[config.mk]
export PLATFORM = asap7
export DESIGN_NAME = onehot_regfile
export DESIGN_NICKNAME = d
export VERILOG_FILES = /design/src/rtl/regfile_pkg.sv /design/src/rtl/onehot_to_idx.sv /design/src/rtl/onehot_regfile.sv
export SDC_FILE = /design/constraint.sdc
export NUM_CORES = 1
export LEC_CHECK = 0
export ABC_AREA = 1
export ABC_CLOCK_PERIOD_IN_PS = 410
export BUFFER_PORTS_ARGS = -buffer_cell BUFx2_ASAP7_75t_R
export CAP_MARGIN = 20
export CORE_ASPECT_RATIO = 0.9
export CORE_MARGIN = 2.5
export CORE_UTILIZATION = 55
export CORNER = TC
export CTS_CLUSTER_DIAMETER = 20
export DETAILED_ROUTE_END_ITERATION = 7
export GPL_TIMING_DRIVEN = 0
export HOLD_SLACK_MARGIN = 3.0
export PLACE_DENSITY = 0.88
export SLEW_MARGIN = 20
export SYNTH_ARGS = -nofsm -noshare
export SYNTH_HDL_FRONTEND = slang
export SYNTH_SLANG_ARGS = --single-unit
[constraint.sdc]
# times in ps, capacitances in fF
create_clock -name clk -period 410 [get_ports clk]
set_input_delay 61.5 -clock clk [delete_from_list [all_inputs] [get_ports clk]]
set_output_delay 61.5 -clock clk [all_outputs]
set_load 10 [all_outputs]
[src/rtl/regfile_pkg.sv]
// Shared sizes, types and the one-hot integrity helper for the one-hot register file.
package regfile_pkg;

    localparam int NREGS  = 8;
    localparam int ADDR_W = 3;

    typedef logic [NREGS-1:0]  onehot_t;
    typedef logic [ADDR_W-1:0] addr_t;

    // Clearing the lowest set bit leaves zero only for zero or a single set bit.
    function automatic logic is_onehot_or_zero(input onehot_t v);
        return (v & (v - onehot_t'(1))) == '0;
    endfunction

endpackage

[src/rtl/onehot_to_idx.sv]
// Combinational one-hot decoder: classifies a select vector and recovers the
// index of its set bit.
module onehot_to_idx
    import regfile_pkg::*;
(
    input  onehot_t sel,
    output logic    valid,
    output logic    multi,
    output addr_t   idx
);

    always_comb begin
        multi = !is_onehot_or_zero(sel);
        valid = (sel != '0) && !multi;
        idx   = '0;
        for (int i = 0; i < NREGS; i++) begin
            if (sel[i]) begin
                idx = addr_t'(i);
            end
        end
    end

endmodule

[src/rtl/onehot_regfile.sv]
// 8-entry register file written through a one-hot select, with two registered
// read ports and one-hot integrity flags. Define ONEHOT_REGFILE_BYPASS_EN for write-first reads.
module onehot_regfile
    import regfile_pkg::*;
#(
    parameter int WIDTH   = 8,
    parameter int ZERO_R0 = 0
) (
    input  logic             clk,
    input  logic             rst,
    input  onehot_t          we_sel,
    input  logic [WIDTH-1:0] wd,
    input  addr_t            ra0,
    input  addr_t            ra1,
    output logic [WIDTH-1:0] rd0,
    output logic [WIDTH-1:0] rd1,
    output logic             sel_err,
    output logic             sel_err_sticky
);

    logic [WIDTH-1:0] regs_q [NREGS];
    logic [WIDTH-1:0] regs_d [NREGS];
    logic [WIDTH-1:0] rd0_q, rd0_d;
    logic [WIDTH-1:0] rd1_q, rd1_d;
    logic             err_q, err_d;
    logic             sticky_q, sticky_d;

    logic  sel_valid;
    logic  sel_multi;
    addr_t sel_idx;
    logic  wr_en;

    onehot_to_idx u_dec (
        .sel   (we_sel),
        .valid (sel_valid),
        .multi (sel_multi),
        .idx   (sel_idx)
    );

    // A legal select of a hard-wired zero register is accepted but stores nothing.
    assign wr_en = sel_valid && !((ZERO_R0 != 0) && (sel_idx == '0));

    always_comb begin
        regs_d = regs_q;
        if (wr_en) begin
            regs_d[sel_idx] = wd;
        end
    end

    always_comb begin
        rd0_d = regs_q[ra0];
        rd1_d = regs_q[ra1];
`ifdef ONEHOT_REGFILE_BYPASS_EN
        if (wr_en && (sel_idx == ra0)) rd0_d = wd;
        if (wr_en && (sel_idx == ra1)) rd1_d = wd;
`endif
        if ((ZERO_R0 != 0) && (ra0 == '0)) rd0_d = '0;
        if ((ZERO_R0 != 0) && (ra1 == '0)) rd1_d = '0;
    end

    always_comb begin
        err_d    = sel_multi;
        sticky_d = sticky_q | sel_multi;
    end

    always_ff @(posedge clk) begin
        if (rst) begin
            for (int i = 0; i < NREGS; i++) begin
                regs_q[i] <= '0;
            end
            rd0_q    <= '0;
            rd1_q    <= '0;
            err_q    <= 1'b0;
            sticky_q <= 1'b0;
        end else begin
            regs_q   <= regs_d;
            rd0_q    <= rd0_d;
            rd1_q    <= rd1_d;
            err_q    <= err_d;
            sticky_q <= sticky_d;
        end
    end

    assign rd0            = rd0_q;
    assign rd1            = rd1_q;
    assign sel_err        = err_q;
    assign sel_err_sticky = sticky_q;

endmodule

* Yosys cells after proc, flatten, opt, wreduce, memory -nomap -nowiden
Cells that the tools add are included.
** Storage, ports and cells
- Register bits after elaboration :: 82
- Input bits :: 24
- Word-level logic and storage cells :: 43
- Output and inout bits :: 18
** Operators by class
- Multiplexer cells :: 16
- Magnitude comparators :: 4
- Bitwise gates (word level) :: 5
- Reductions and logical operators :: 5
- Add/subtract/negate cells :: 1
** Operators with widths (count)
- 64-bit bitwise mux :: 1
- 8-bit binary-select mux with 3-bit select :: 2
- 8-bit two-way mux :: 5
- 8-bit demux with 3-bit select :: 1
- 3-bit two-way mux :: 6
- 4-bit >= comparator (second input constant) :: 3
- 3-bit NOT with 4-bit output :: 3
- 8-bit bitwise AND :: 1
- 8-bit logical NOT :: 1
- 8-bit nonzero test :: 1
- 8-bit by 1-bit subtractor with 8-bit output (second input constant) :: 1
- 4-bit by 1-bit less-than comparator with 1-bit output (second input constant) :: 1
- 1-bit logical AND :: 2
- 1-bit logical NOT :: 1
- 1-bit two-way mux :: 1
- 1-bit bitwise OR :: 1

* Logic depth before layout (Yosys ltp)
Gate-level depths: netlist of run 1.
- Depth after elaboration :: 13
- Depth in mapped cells :: 9
- Gate-level depth less buffers :: 8

* By module
A second synthesis of run 1 with hierarchy kept.
** Unflattened totals
- Cell total of the unflattened synthesis :: 626
- Area total of the unflattened synthesis :: 76.530 µm²
** Modules (own cells, without submodules)
- onehot_regfile :: seq. area each 23.911 µm², cells each 598, area an instance 73.891 µm², times used 1
- onehot_to_idx :: seq. area each 0.000 µm², cells each 28, area an instance 2.639 µm², times used 1

* Least setup slack after synthesis of run 1
No wires, ideal clock.
- Path kind :: input-to-reg
- Start point :: in we_sel[5]
- End point :: reg regs_q[16] (netlist bit)
- Required time :: 388.5 ps
- Slack :: 150.6 ps
- Path buffers :: 2
- Library setup time :: 21.5 ps
- Stages on the path :: 9
- Arrival time :: 237.9 ps
- Cell sequence :: BUFx6f NOR2x2 NOR2x1 NOR2x2 INVx3 NOR3x2 BUFx12f NAND3x1 AOI21x1
** On the way
- Longest elaborated chain between the ends :: 9
- Elaborated cells between the ends (all ways) :: 15
- Classes of those cells :: add/sub: 1; order compare: 2; mux: 6; bitwise: 2; reduce/logical: 4
** Ends and longest elaborated chain
- from (decl) :: RTL line onehot_regfile.sv:11 : input onehot_t we_sel,
- 3-bit two-way mux (3 in series) :: RTL line onehot_to_idx.sv:17 : if (sel[i]) begin
- 3-bit NOT with 4-bit output (not written as such) :: RTL line onehot_regfile.sv:46 : regs_d[sel_idx] = wd;
- 4-bit >= comparator (not written as such) or 4-bit by 1-bit less-than comparator with 1-bit output (tied branches) :: RTL line onehot_regfile.sv:46
- 1-bit logical AND (not written as such) :: RTL line onehot_regfile.sv:46
- 8-bit two-way mux (not written as such) :: RTL line onehot_regfile.sv:46
- 8-bit demux with 3-bit select :: RTL line onehot_regfile.sv:46
- 64-bit bitwise mux :: RTL line onehot_regfile.sv:46
- to (signal assigned) :: RTL line onehot_regfile.sv:76 : regs_q <= regs_d;
- to (decl) :: RTL line onehot_regfile.sv:21 : logic [WIDTH-1:0] regs_q [NREGS];
Several ways; a longest one is shown, not always the timed one.
A chain may end at the register's enable or synchronous reset.

* Worst setup path in the final report of run 1
- Start point :: reg sticky_q (netlist: sel_err_sticky)
- End point :: out sel_err_sticky
** RTL lines
- from (decl) :: RTL line onehot_regfile.sv:26 : logic sticky_q, sticky_d;
- from (signal assigned) :: RTL line onehot_regfile.sv:80 : sticky_q <= sticky_d;
- to (decl) :: RTL line onehot_regfile.sv:18 : output logic sel_err_sticky
No word-level cell between the ends.

==> flow_summary.html, run 1 <==
<table>
<tr><th>Metric</th><th>Value</th></tr>
<tr><th colspan="2">Logic synthesis</th></tr>
<tr><td>Number of register bits inferred by synthesis</td><td>82</td></tr>
<tr><td>Seq/Total Area, Yosys</td><td>30.41%</td></tr>
<tr><td>Cell types with the largest area share after synthesis</td><td>DFFHQNx1 30%, AO21x1 20%, AOI21x1 12%</td></tr>
<tr><td>Post-synthesis cell area</td><td>78.63 um2</td></tr>
<tr><td>Mapped Avg Cell Area</td><td>0.1242 um2</td></tr>
<tr><td>Post-synthesis cell count</td><td>633</td></tr>
<tr><td>Most common cell in the synthesized netlist</td><td>AO21x1</td></tr>
<tr><td>Number of nets in the synthesized netlist</td><td>657</td></tr>
<tr><td>Top FF cell, synth</td><td>DFFHQNx1</td></tr>
<tr><td>Proportion of netlist area held by the largest area contributor</td><td>30.41%</td></tr>
<tr><td>Yosys synthesis warning count</td><td>1</td></tr>
<tr><td>Top cell type by total area after synthesis</td><td>DFFHQNx1</td></tr>
<tr><td>Distinct cell type count after synthesis</td><td>24</td></tr>
<tr><td>Async set or reset register ratio after synthesis</td><td>0%</td></tr>
<tr><td>Commonest cells in the synthesized netlist</td><td>176 x AO21x1, 82 x AOI21x1, 82 x DFFHQNx1, 76 x INVx1, 58 x NAND3x1</td></tr>
<tr><th colspan="2">Detailed routing</th></tr>
<tr><td>Post-detailed-route DRC marker count</td><td>0</td></tr>
<tr><td>Initial detailed-routing violation count</td><td>213</td></tr>
<tr><td>DR WL/cell</td><td>2.260 um</td></tr>
<tr><td>ANT nets after route</td><td>0</td></tr>
<tr><td>Routed via count divided by cell count</td><td>7.602</td></tr>
<tr><td>Total wire length</td><td>1713 um</td></tr>
<tr><td>WL M4</td><td>227 um</td></tr>
<tr><td>Vias</td><td>5762</td></tr>
<tr><td>Routed length on M2</td><td>613 um</td></tr>
<tr><td>Length of the first detailed-routing pass in iterations</td><td>4</td></tr>
<tr><td>M3 wire len</td><td>807 um</td></tr>
<tr><th colspan="2">Cells and area</th></tr>
<tr><td>Proportion of layout cells with a drive suffix above 1</td><td>17.90%</td></tr>
<tr><td>Total area of multi-input combinational cells</td><td>45.11 um2</td></tr>
<tr><td>Layout net count</td><td>695</td></tr>
<tr><td>Total area of sequential cells</td><td>23.91 um2</td></tr>
<tr><td>Fillers</td><td>605</td></tr>
<tr><td>Synth-to-layout area growth</td><td>7.806%</td></tr>
<tr><td>Area of all placed cells without fillers</td><td>84.77 um2</td></tr>
<tr><td># diodes</td><td>0</td></tr>
<tr><th colspan="2">Global routing</th></tr>
<tr><td>Busiest grt layer</td><td>M2</td></tr>
<tr><td>Number of global-route vias before repair</td><td>5171</td></tr>
<tr><td>All-Layer GR Usage</td><td>7.107%</td></tr>
<tr><td>Fraction of M4 tracks used by global routing</td><td>2.272%</td></tr>
<tr><td>M3 GRT Util</td><td>14.08%</td></tr>
<tr><td>Grt ovf</td><td>0</td></tr>
<tr><td>M2 global-route usage</td><td>15.97%</td></tr>
<tr><td>First-pass GRT wire length</td><td>2648 um</td></tr>
<tr><td>Largest net degree at the start of global routing</td><td>14</td></tr>
<tr><th colspan="2">Worst setup path</th></tr>
<tr><td>Critical path start-end classification</td><td>flop to output pin</td></tr>
<tr><td>Worst path required time</td><td>349 ps</td></tr>
<tr><td>Worst setup EP type</td><td>output pin</td></tr>
<tr><td>Worst Reg2Reg Path Length in Cells</td><td>4</td></tr>
<tr><td>Worst setup SP type</td><td>flop</td></tr>
<tr><td>Critical path data arrival time</td><td>177 ps</td></tr>
<tr><td>Maximum fanout along the worst path</td><td>2</td></tr>
<tr><th colspan="2">Timing</th></tr>
<tr><td>Setup Skew</td><td>4.130 ps</td></tr>
<tr><td>RSZ-0062 raised after global routing</td><td>no</td></tr>
<tr><td>Worst slack on hold paths</td><td>24.50 ps</td></tr>
<tr><td>Final critical path time including I/O delays and setup</td><td>238.4 ps</td></tr>
<tr><td>Endpoints failing hold</td><td>0</td></tr>
<tr><td>Fin crit share</td><td>58.14%</td></tr>
<tr><td>Slew at the pin closest to its max-slew limit</td><td>94.12 ps</td></tr>
<tr><td>Final Setup Violations</td><td>0</td></tr>
<tr><td>FMAX</td><td>4195 MHz</td></tr>
<tr><td>Pins Over Slew Limit</td><td>0</td></tr>
<tr><td>Setup TNS</td><td>0 ps</td></tr>
<tr><td>Worst-case headroom to the max-slew limit</td><td>70.59%</td></tr>
<tr><th colspan="2">Placed design</th></tr>
<tr><td>Placer Congestion</td><td>0.5851</td></tr>
<tr><td>Total half-perimeter wirelength after legalization and detailed placement</td><td>1384 um</td></tr>
<tr><td>Cell area after placement</td><td>82.99 um2</td></tr>
<tr><td>PortBufs</td><td>27</td></tr>
<tr><th colspan="2">Floorplan</th></tr>
<tr><td>Ports placed on the boundary</td><td>42</td></tr>
<tr><td>Full die area</td><td>287.7 um2</td></tr>
<tr><td>Core footprint</td><td>138.7 um2</td></tr>
<tr><td>Initial Utilization</td><td>56.70%</td></tr>
<tr><td>Vertical die dimension</td><td>16.34 um</td></tr>
<tr><td>Die X-Extent</td><td>17.60 um</td></tr>
<tr><td>Number of placement rows</td><td>41</td></tr>
<tr><th colspan="2">Clock tree</th></tr>
<tr><td>Cell at the root of the clock tree</td><td>BUFx4</td></tr>
<tr><td>Htree depth</td><td>3</td></tr>
<tr><td>CTS tree</td><td>built</td></tr>
<tr><td>CTS clock-pin slew for the worst setup and hold paths</td><td>26 ps</td></tr>
<tr><td>Postcts setup bufs</td><td>0</td></tr>
<tr><td>Number of hold-repair buffers added at the cts stage</td><td>0</td></tr>
<tr><td>CTS buffer count</td><td>9</td></tr>
<tr><td>Resized Gates After CTS</td><td>0</td></tr>
<tr><td>Clock Sinks</td><td>82</td></tr>
<tr><td>Number of buffers between clock root and the deepest sink</td><td>2</td></tr>
<tr><td>Clock latency on the worst-skew pair</td><td>65 ps</td></tr>
<tr><th colspan="2">Power</th></tr>
<tr><td>Fraction of power spent switching nets</td><td>29.74%</td></tr>
<tr><td>Part of the total power dissipated in combinational logic</td><td>18.6%</td></tr>
<tr><td>Internal portion of total power</td><td>339.6 uW</td></tr>
<tr><td>Leak Pwr</td><td>0.07402 uW</td></tr>
<tr><td>Total chip power</td><td>483.4 uW</td></tr>
<tr><td>Maximum VDD drop</td><td>0.002917 V</td></tr>
<tr><td>Part of the total power dissipated in sequential elements</td><td>49.6%</td></tr>
<tr><td>PD cells</td><td>5703 nW/um2</td></tr>
<tr><td>Clock power share</td><td>31.8%</td></tr>
<tr><td>Switching power</td><td>143.8 uW</td></tr>
<tr><th colspan="2">Outcome</th></tr>
<tr><td>Result of the run</td><td>finished clean</td></tr>
<tr><th colspan="2">Hold path</th></tr>
<tr><td>Hold path depth</td><td>2</td></tr>
<tr><td>Type of the worst min-delay path</td><td>input port to flop</td></tr>
<tr><th colspan="2">Flow run</th></tr>
<tr><td>Maximum capacitance violations</td><td>0</td></tr>
</table>
==> sequential cells by signal, indices dropped and copies added, names as in the netlist <==
| register | count |
|---|---|
| regs_q | 64 |
| rd0 | 8 |
| rd1 | 8 |
| sel_err | 1 |
| sel_err_sticky | 1 |
==> path summary, 6_finish.rpt <==
kind                                        to  slack, ps           start
worst max-delay path            sel_err_sticky        172  sel_err_sticky
worst max register to register          rd1[3]        240      regs_q[27]
worst min-delay path                regs_q[27]         24             rst
worst min register to register  sel_err_sticky         55  sel_err_sticky
==> critical path, stage by stage (launching register included) <==
cell and delay, ps:
DFFHQNx1 60, INVx1 13, BUFx2 38
==> cells by family after synthesis <==
| logic type | Yosys count | synth area share (%) |
|---|---|---|
| and+or+nand+nor | 99 | 17.65 |
| AOI/OAI and AO/OA | 311 | 39.72 |
| buffers and inverters | 141 | 12.22 |
| DFF | 82 | 30.41 |
==> layout make-up <==
cell class,instances,area share (%)
Timing Repair Buffer,27,2.322
Sequential cell,82,28.21
Tap cell,82,2.821
Multi-Input combinational cell,410,53.22
Buffer,56,6.742
Clock inverter,3,0.2580
Inverter,85,4.592
Clock buffer,13,1.840
==> power by group through the flow <==
stage | logic [uW] | registers, uW | clock network (uW)
after floorplan | 74.3 | 250 | 0
after global placement | 88.4 | 250 | 0
after detailed placement | 89.4 | 250 | 0
after CTS | 89.4 | 240 | 153
after global routing | 92.7 | 240 | 160
final | 89.9 | 240 | 154
==> layer usage <==
layer  part of all wire, %  up-vias
M7                       0        -
M6                       0        0
M5                     3.8        0
M4                      13       45
M3                      47      488
M2                      36     3016
M1                       -     2213
==> layout by cell type (no fill, tap or decap) <==
cell        n
AO21x1    176
AOI21x1    82
DFFHQNx1   82
INVx1      76
BUFx2      65
NAND3x1    58
OAI21x1    50
NAND2x1    15
NOR2x1      9
BUFx4       9
BUFx6f      8
INVx2       7
NOR2x2      6
BUFx12f     5
AND3x1      4
BUFx3       4
INVx3       4
NAND2x2     3
AOI22x1     2
NOR3x2      2
BUFx4f      2
BUFx10      2
BUFx5       1
OAI22x1     1
AND2x4      1
AND2x2      1
INVx4       1
==> per-stage QoR <==
stage,worst slack (ps),utilization (%),std cells
6_report,171.6,61.12,758
5_1_grt,164.3,61.12,758
4_1_cts,170.4,61.12,758
3_5_place_dp,108.8,59.84,742
3_3_place_gp,113.9,59.84,742
2_1_floorplan,150.6,-,633
(Power assumes the default switching activity.)
==> run 2, diff against run 1 <==
- ABC_AREA: 1 -> 0
- ABC_CLOCK_PERIOD_IN_PS: 410 -> 203
- CORE_UTILIZATION: 55 -> 54
- PLACE_DENSITY: 0.88 -> 0.9
- clock period: 410 -> 203 ps (I/O delays scaled with it)
==> run 2 against run 1 <==
Effect of this change: via count shrank 11%; synthesized cell count shrank 15%; final area shrank 12%; critical path type is now input port to flop; largest power group unchanged.
==> flow_summary.html, run 2 <==
<table>
<tr><th>Metric</th><th>Value</th></tr>
<tr><th colspan="2">Outcome</th></tr>
<tr><td>Result of the run</td><td>finished clean</td></tr>
<tr><th colspan="2">Timing</th></tr>
<tr><td>Fin crit share</td><td>98.72%</td></tr>
<tr><td>Setup TNS</td><td>0 ps</td></tr>
<tr><td>Final Setup Violations</td><td>0</td></tr>
<tr><td>Slew at the pin closest to its max-slew limit</td><td>86.10 ps</td></tr>
<tr><td>Pins Over Slew Limit</td><td>0</td></tr>
<tr><td>Worst setup slack after layout</td><td>2.602 ps</td></tr>
<tr><td>Endpoints failing hold</td><td>0</td></tr>
<tr><td>Worst-case headroom to the max-slew limit</td><td>73.09%</td></tr>
<tr><td>Setup Skew</td><td>4.361 ps</td></tr>
<tr><td>Final critical path time including I/O delays and setup</td><td>200.4 ps</td></tr>
<tr><td>FMAX</td><td>4990 MHz</td></tr>
<tr><th colspan="2">Cells and area</th></tr>
<tr><td>Commonest cells after routing, fill and taps aside</td><td>127 x OA211x2, 82 x DFFHQNx1, 77 x INVx1</td></tr>
<tr><td>Layout net count</td><td>618</td></tr>
<tr><td>Synth-to-layout area growth</td><td>16.17%</td></tr>
<tr><td>Utilization after layout</td><td>65.22%</td></tr>
<tr><td>Proportion of layout cells with a drive suffix above 1</td><td>42.74%</td></tr>
<tr><td>Most frequent standard cell in the layout excluding fill and tap cells</td><td>OA211x2</td></tr>
<tr><td>Max FFs per register</td><td>64</td></tr>
<tr><td># diodes</td><td>0</td></tr>
<tr><td>Biggest register</td><td>regs_q</td></tr>
<tr><td>Fillers</td><td>545</td></tr>
<tr><th colspan="2">Worst setup path</th></tr>
<tr><td>Critical path data arrival time</td><td>252 ps</td></tr>
<tr><td>Worst Reg2Reg Path Length in Cells</td><td>4</td></tr>
<tr><td>Critical path cell sequence</td><td>BUFx3, OR3x1, AO33x2, OR4x1, BUFx6f, BUFx12f, NAND2x2, OA211x2</td></tr>
<tr><td>CP max-delay cell</td><td>AO33x2</td></tr>
<tr><td>Worst path required time</td><td>254 ps</td></tr>
<tr><td>FF-to-FF setup slack</td><td>10 ps</td></tr>
<tr><td>Maximum fanout along the worst path</td><td>10</td></tr>
<tr><td>Critical path start-end classification</td><td>input port to flop</td></tr>
<tr><td>Endpoint of the most critical register-to-register path</td><td>rd0[3]</td></tr>
<tr><td>CP peak stage delay</td><td>47 ps</td></tr>
<tr><td>Worst setup EP type</td><td>flop</td></tr>
<tr><td>Worst setup SP type</td><td>input port</td></tr>
<tr><td>Worst flop-to-flop path startpoint</td><td>regs_q[35]</td></tr>
<tr><th colspan="2">Logic synthesis</th></tr>
<tr><td>Top FF cell, synth</td><td>DFFHQNx1</td></tr>
<tr><td>Proportion of netlist area held by the largest area contributor</td><td>37.24%</td></tr>
<tr><td>Number of nets in the synthesized netlist</td><td>559</td></tr>
<tr><td>Yosys synthesis warning count</td><td>1</td></tr>
<tr><td>Mapped Avg Cell Area</td><td>0.1200 um2</td></tr>
<tr><td>Top cell type by total area after synthesis</td><td>DFFHQNx1</td></tr>
<tr><td>Distinct cell type count after synthesis</td><td>23</td></tr>
<tr><td>Post-synthesis cell count</td><td>535</td></tr>
<tr><td>Cell types with the largest area share after synthesis</td><td>DFFHQNx1 37%, OA211x2 23%, NAND2x1 10%</td></tr>
<tr><td>Async set or reset register ratio after synthesis</td><td>0%</td></tr>
<tr><td>Post-synthesis cell area</td><td>64.21 um2</td></tr>
<tr><td>Seq/Total Area, Yosys</td><td>37.24%</td></tr>
<tr><td>Most common cell in the synthesized netlist</td><td>OA211x2</td></tr>
<tr><td>Commonest cells in the synthesized netlist</td><td>127 x OA211x2, 82 x DFFHQNx1, 78 x INVx1, 76 x NAND2x1, 67 x AO21x1</td></tr>
<tr><td>Number of register bits inferred by synthesis</td><td>82</td></tr>
<tr><th colspan="2">Floorplan</th></tr>
<tr><td>Vertical die dimension</td><td>15.35 um</td></tr>
<tr><td>Full die area</td><td>253.1 um2</td></tr>
<tr><td>Die X-Extent</td><td>16.49 um</td></tr>
<tr><td>Initial Utilization</td><td>56.14%</td></tr>
<tr><td>Number of placement rows</td><td>37</td></tr>
<tr><td>Core footprint</td><td>114.4 um2</td></tr>
<tr><td>Ports placed on the boundary</td><td>42</td></tr>
<tr><th colspan="2">Clock tree</th></tr>
<tr><td>CTS clock-pin slew for the worst setup and hold paths</td><td>27 ps</td></tr>
<tr><td>Htree depth</td><td>3</td></tr>
<tr><td>Clock latency on the worst-skew pair</td><td>66 ps</td></tr>
<tr><td>Number of buffers between clock root and the deepest sink</td><td>2</td></tr>
<tr><td>Cell at the root of the clock tree</td><td>BUFx4</td></tr>
<tr><td>CTS buffer count</td><td>9</td></tr>
<tr><td>Clock Sinks</td><td>82</td></tr>
<tr><td>CTS tree</td><td>built</td></tr>
<tr><th colspan="2">Detailed routing</th></tr>
<tr><td>Length of the first detailed-routing pass in iterations</td><td>4</td></tr>
<tr><td>Initial detailed-routing violation count</td><td>191</td></tr>
<tr><td>Routed via count divided by cell count</td><td>7.591</td></tr>
<tr><td>Routed length on M2</td><td>522 um</td></tr>
<tr><td>M3 wire len</td><td>719 um</td></tr>
<tr><td>DR WL/cell</td><td>2.331 um</td></tr>
<tr><td>Total wire length</td><td>1569 um</td></tr>
<tr><td>ANT nets after route</td><td>0</td></tr>
<tr><td>Vias</td><td>5109</td></tr>
<tr><td>WL M4</td><td>252 um</td></tr>
<tr><td>Post-detailed-route DRC marker count</td><td>0</td></tr>
<tr><td>Uppermost metal layer occupied by signal nets</td><td>M5</td></tr>
<tr><th colspan="2">Global routing</th></tr>
<tr><td>First-pass GRT wire length</td><td>2390 um</td></tr>
<tr><td>Number of global-route vias before repair</td><td>4612</td></tr>
<tr><td>All-Layer GR Usage</td><td>7.492%</td></tr>
<tr><td>Grt ovf</td><td>0</td></tr>
<tr><td>Largest net degree at the start of global routing</td><td>15</td></tr>
<tr><th colspan="2">Placed design</th></tr>
<tr><td>PortBufs</td><td>37</td></tr>
<tr><td>Total half-perimeter wirelength after legalization and detailed placement</td><td>1151 um</td></tr>
<tr><td>Placer Congestion</td><td>0.6061</td></tr>
<tr><td>Post-placement setup slack</td><td>-81.58 ps</td></tr>
<tr><th colspan="2">Power</th></tr>
<tr><td>PD cells</td><td>13710 nW/um2</td></tr>
<tr><td>Leak Pwr</td><td>0.07570 uW</td></tr>
<tr><td>Maximum VDD drop</td><td>0.004348 V</td></tr>
<tr><th colspan="2">Hold path</th></tr>
<tr><td>Hold Crit Endpoint</td><td>sel_err_sticky</td></tr>
<tr><td>Hold path depth</td><td>4</td></tr>
<tr><td>Type of the worst min-delay path</td><td>input port to flop</td></tr>
<tr><td>Min-delay src</td><td>rst</td></tr>
<tr><th colspan="2">Flow run</th></tr>
<tr><td>Maximum capacitance violations</td><td>0</td></tr>
</table>
## run 2: report_power, final
part	switching [uW]	internal, uW
registers	3.66	484
logic	98.5	66.1
clock network	174	196
total	276	746
## run 2: cells by family after synthesis
| kind of cell | Yosys count | synth area share (%) |
|---|---|---|
| compound gates | 200 | 33.67 |
| simple gates | 135 | 18.64 |
| buf+inv | 117 | 10.20 |
| flops | 82 | 37.24 |
| xor+xnor | 1 | 0.2498 |
## run 2: worst max-delay path, delay by kind of cell
| kind | cells | cell delay [ps] |
|---|---|---|
| compound gates | 2 | 74 |
| buf+inv | 3 | 63 |
| simple gates | 3 | 82 |
## run 2: what timing repair did
action / in CTS / in global routing
pin swaps: 5 / 4
hold endpoints to repair: 2 / 3
setup buffers: 7 / 1
hold buffers: 2 / 1
resized for setup: 3 / 10
endpoints found under the setup margin: 5 / 23
## run 2: how the worst max path moves through the flow
stage / from / end / slack [ps] / depth (start not counted)
after floorplan: we_sel[7] / regs_q[13] / -59 / 8
after global placement: we_sel[5] / regs_q[14] / -78 / 8
after detailed placement: we_sel[5] / regs_q[14] / -82 / 8
after CTS: sel_err_sticky / sel_err_sticky / 0.1 / 2
after global routing: sel_err_sticky / sel_err_sticky / -0.9 / 2
final: we_sel[5] / regs_q[14] / 3 / 8
## run 2: metrics by stage
stage	total power, uW	hold WS (ps)	std cells	instance area [um2]
after floorplan	627.6	25.16	535	66.15
after global placement	664.2	46.51	646	71.00
after detailed placement	666.2	47.29	646	71.00
after CTS	1017	3.513	671	74.29
after global routing	1042	3.654	673	74.59
final	1022	6.028	673	74.59
## run 2: layout make-up
cell class                 count  area [um2]  area share, %
inverter                      78       3.426          4.593
tap                           74       2.158          2.893
sequential                    82       23.91          32.06
clock inverter                 4      0.3208         0.4300
multi-input combinational    336       34.41          46.13
buffer                        39       4.403          5.903
clock buffer                  12       1.910          2.561
timing repair buffer          48       4.053          5.434
## run 2: routing by layer
metal	track usage, %	up-vias
M6	0	0
M4	2.469	66
M2	16.68	2577
M5	2.893	0
M7	0	-
M1	-	1973
M3	14.46	493
==> run 3, diff against run 2 <==
- ABC_CLOCK_PERIOD_IN_PS: 203 -> 180
- clock period: 203 -> 180 ps (I/O delays scaled with it)
==> run 3 against run 2 <==
Effect of this change: the run now ends with setup timing unresolved; register-to-register slack worse by 26 ps; clock power rose by 21%; largest cell class unchanged; final area up 5.1%; flip-flop and latch count did not move; critical path type is now flop to flop; via count rose by 5.6%; clock-buffer cell count unchanged; combinational power increased by 27%.
==> flow_summary.html, run 3 (synthesized netlist as in run 2, its figures left out) <==
<table>
<tr><th>Metric</th><th>Value</th></tr>
<tr><th colspan="2">Detailed routing</th></tr>
<tr><td>M3 wire len</td><td>772 um</td></tr>
<tr><td>WL M4</td><td>266 um</td></tr>
<tr><td>Post-detailed-route DRC marker count</td><td>0</td></tr>
<tr><td>Vias</td><td>5393</td></tr>
<tr><td>ANT nets after route</td><td>0</td></tr>
<tr><td>Length of the first detailed-routing pass in iterations</td><td>6</td></tr>
<tr><td>DR WL/cell</td><td>2.385 um</td></tr>
<tr><td>Initial detailed-routing violation count</td><td>253</td></tr>
<tr><td>Total wire length</td><td>1641 um</td></tr>
<tr><td>Uppermost metal layer occupied by signal nets</td><td>M7</td></tr>
<tr><td>Routed length on M2</td><td>534 um</td></tr>
<tr><td>Routed via count divided by cell count</td><td>7.839</td></tr>
<tr><th colspan="2">Power</th></tr>
<tr><td>Leak Pwr</td><td>0.08348 uW</td></tr>
<tr><td>Maximum VDD drop</td><td>0.004768 V</td></tr>
<tr><td>PD cells</td><td>15400 nW/um2</td></tr>
<tr><th colspan="2">Worst setup path</th></tr>
<tr><td>CP max-delay cell</td><td>DFFHQNx1</td></tr>
<tr><td>Critical path start-end classification</td><td>flop to flop</td></tr>
<tr><td>Number of buffer and inverter instances along the worst setup path</td><td>0</td></tr>
<tr><td>Worst path required time</td><td>242 ps</td></tr>
<tr><td>Critical path's most frequent cell</td><td>OA211x2</td></tr>
<tr><td>Worst setup SP type</td><td>flop</td></tr>
<tr><td>Critical path data arrival time</td><td>258 ps</td></tr>
<tr><td>Critical path cell sequence</td><td>NAND2x1, OA211x2, OR3x1, OA211x2</td></tr>
<tr><td>Cell class contributing the biggest share of worst-path delay</td><td>compound AO/OA/AOI/OAI gates</td></tr>
<tr><td>Worst setup EP type</td><td>flop</td></tr>
<tr><td>CP peak stage delay</td><td>70 ps</td></tr>
<tr><td>Maximum fanout along the worst path</td><td>3</td></tr>
<tr><th colspan="2">Timing</th></tr>
<tr><td>Worst slack on hold paths</td><td>3.013 ps</td></tr>
<tr><td>Final Setup Violations</td><td>51</td></tr>
<tr><td>Fin crit share</td><td>108.9%</td></tr>
<tr><td>Setup TNS</td><td>-336.5 ps</td></tr>
<tr><td>Worst setup slack after layout</td><td>-15.94 ps</td></tr>
<tr><td>Worst-case headroom to the max-slew limit</td><td>75.52%</td></tr>
<tr><td>Pins Over Slew Limit</td><td>0</td></tr>
<tr><td>Final critical path time including I/O delays and setup</td><td>195.9 ps</td></tr>
<tr><td>Setup Skew</td><td>5.227 ps</td></tr>
<tr><td>Endpoints failing hold</td><td>0</td></tr>
<tr><td>FMAX</td><td>5104 MHz</td></tr>
<tr><td>RSZ-0062 raised after global routing</td><td>yes</td></tr>
<tr><td>Slew at the pin closest to its max-slew limit</td><td>78.34 ps</td></tr>
<tr><th colspan="2">Cells and area</th></tr>
<tr><td>Most frequent standard cell in the layout excluding fill and tap cells</td><td>OA211x2</td></tr>
<tr><td>Synth-to-layout area growth</td><td>22.12%</td></tr>
<tr><td>Biggest register</td><td>regs_q</td></tr>
<tr><td>Proportion of layout cells with a drive suffix above 1</td><td>44.63%</td></tr>
<tr><td>Layout net count</td><td>633</td></tr>
<tr><td>Utilization after layout</td><td>68.56%</td></tr>
<tr><td>Commonest cells after routing, fill and taps aside</td><td>127 x OA211x2, 82 x DFFHQNx1, 77 x INVx1</td></tr>
<tr><td># diodes</td><td>0</td></tr>
<tr><td>Max FFs per register</td><td>64</td></tr>
<tr><th colspan="2">Floorplan</th></tr>
<tr><td>Core footprint</td><td>114.4 um2</td></tr>
<tr><td>Number of placement rows</td><td>37</td></tr>
<tr><td>Ports placed on the boundary</td><td>42</td></tr>
<tr><td>Die X-Extent</td><td>16.49 um</td></tr>
<tr><td>Full die area</td><td>253.1 um2</td></tr>
<tr><td>Initial Utilization</td><td>56.14%</td></tr>
<tr><td>Vertical die dimension</td><td>15.35 um</td></tr>
<tr><th colspan="2">Placed design</th></tr>
<tr><td>PortBufs</td><td>37</td></tr>
<tr><td>Post-placement setup slack</td><td>-101.4 ps</td></tr>
<tr><td>Placer Congestion</td><td>0.6270</td></tr>
<tr><td>Total half-perimeter wirelength after legalization and detailed placement</td><td>1178 um</td></tr>
<tr><th colspan="2">Clock tree</th></tr>
<tr><td>CTS clock-pin slew for the worst setup and hold paths</td><td>29 ps</td></tr>
<tr><td>CTS tree</td><td>built</td></tr>
<tr><td>Clock Sinks</td><td>82</td></tr>
<tr><td>Clock latency on the worst-skew pair</td><td>67 ps</td></tr>
<tr><td>Cell at the root of the clock tree</td><td>BUFx4</td></tr>
<tr><td>Number of buffers between clock root and the deepest sink</td><td>2</td></tr>
<tr><td>CTS buffer count</td><td>9</td></tr>
<tr><td>Htree depth</td><td>3</td></tr>
<tr><th colspan="2">Outcome</th></tr>
<tr><td>Violated checks</td><td>setup timing</td></tr>
<tr><td>Result of the run</td><td>finished, violations left</td></tr>
<tr><th colspan="2">Global routing</th></tr>
<tr><td>All-Layer GR Usage</td><td>7.640%</td></tr>
<tr><td>Number of global-route vias before repair</td><td>4765</td></tr>
<tr><td>Largest net degree at the start of global routing</td><td>16</td></tr>
<tr><td>First-pass GRT wire length</td><td>2444 um</td></tr>
<tr><td>Grt ovf</td><td>0</td></tr>
<tr><th colspan="2">Hold path</th></tr>
<tr><td>Type of the worst min-delay path</td><td>input port to flop</td></tr>
<tr><th colspan="2">Flow run</th></tr>
<tr><td>Maximum capacitance violations</td><td>0</td></tr>
</table>
==> run 3: layout make-up <==
class,count,area (um2)
tap,74,2.158
timing repair buffer,63,7.232
sequential,82,23.91
inverter,78,3.426
clock inverter,4,0.4228
fill,514,35.95
clock buffer,12,1.997
buffer,39,4.724
multi-input combinational,336,34.54
==> run 3: repair_timing <==
item	in CTS	in global routing
resized for setup	75	10
hold endpoints to repair	23	0
gates cloned	2	1
setup buffers	7	10
hold buffers	6	0
pin swaps	34	27
setup endpoints to repair	69	68
==> run 3: path summary, 6_finish.rpt <==
path                     end       start  slack (ps)  depth (start not counted)
hold reg to reg   regs_q[29]  regs_q[29]          79                          2
setup / recovery      rd0[1]  regs_q[33]         -16                          4
hold / removal    regs_q[51]       wd[3]           3                          2
setup reg to reg      rd0[1]  regs_q[33]         -16                          4
==> run 3: report_power, final <==
part	switching [uW]	total (uW)	internal, uW
registers	4.32	551	546
logic	116	209	93.0
clock network	211	448	238
total	331	1210	877
==> run 3: metal layers <==
layer	up-vias	track usage (%)
M1	2003	-
M2	2792	17.00
M3	521	15.13
M4	69	2.548
M5	5	2.406
M6	3	0
M7	-	0
==> run 3: through the flow <==
step / total power (uW) / instances / cell area [um2]
2_1_floorplan: 710.2 / 535 / 66.47
3_3_place_gp: 751.9 / 646 / 71.33
3_5_place_dp: 754.5 / 646 / 71.33
4_1_cts: 1198 / 677 / 77.10
5_1_grt: 1226 / 688 / 78.41
6_report: 1208 / 688 / 78.41
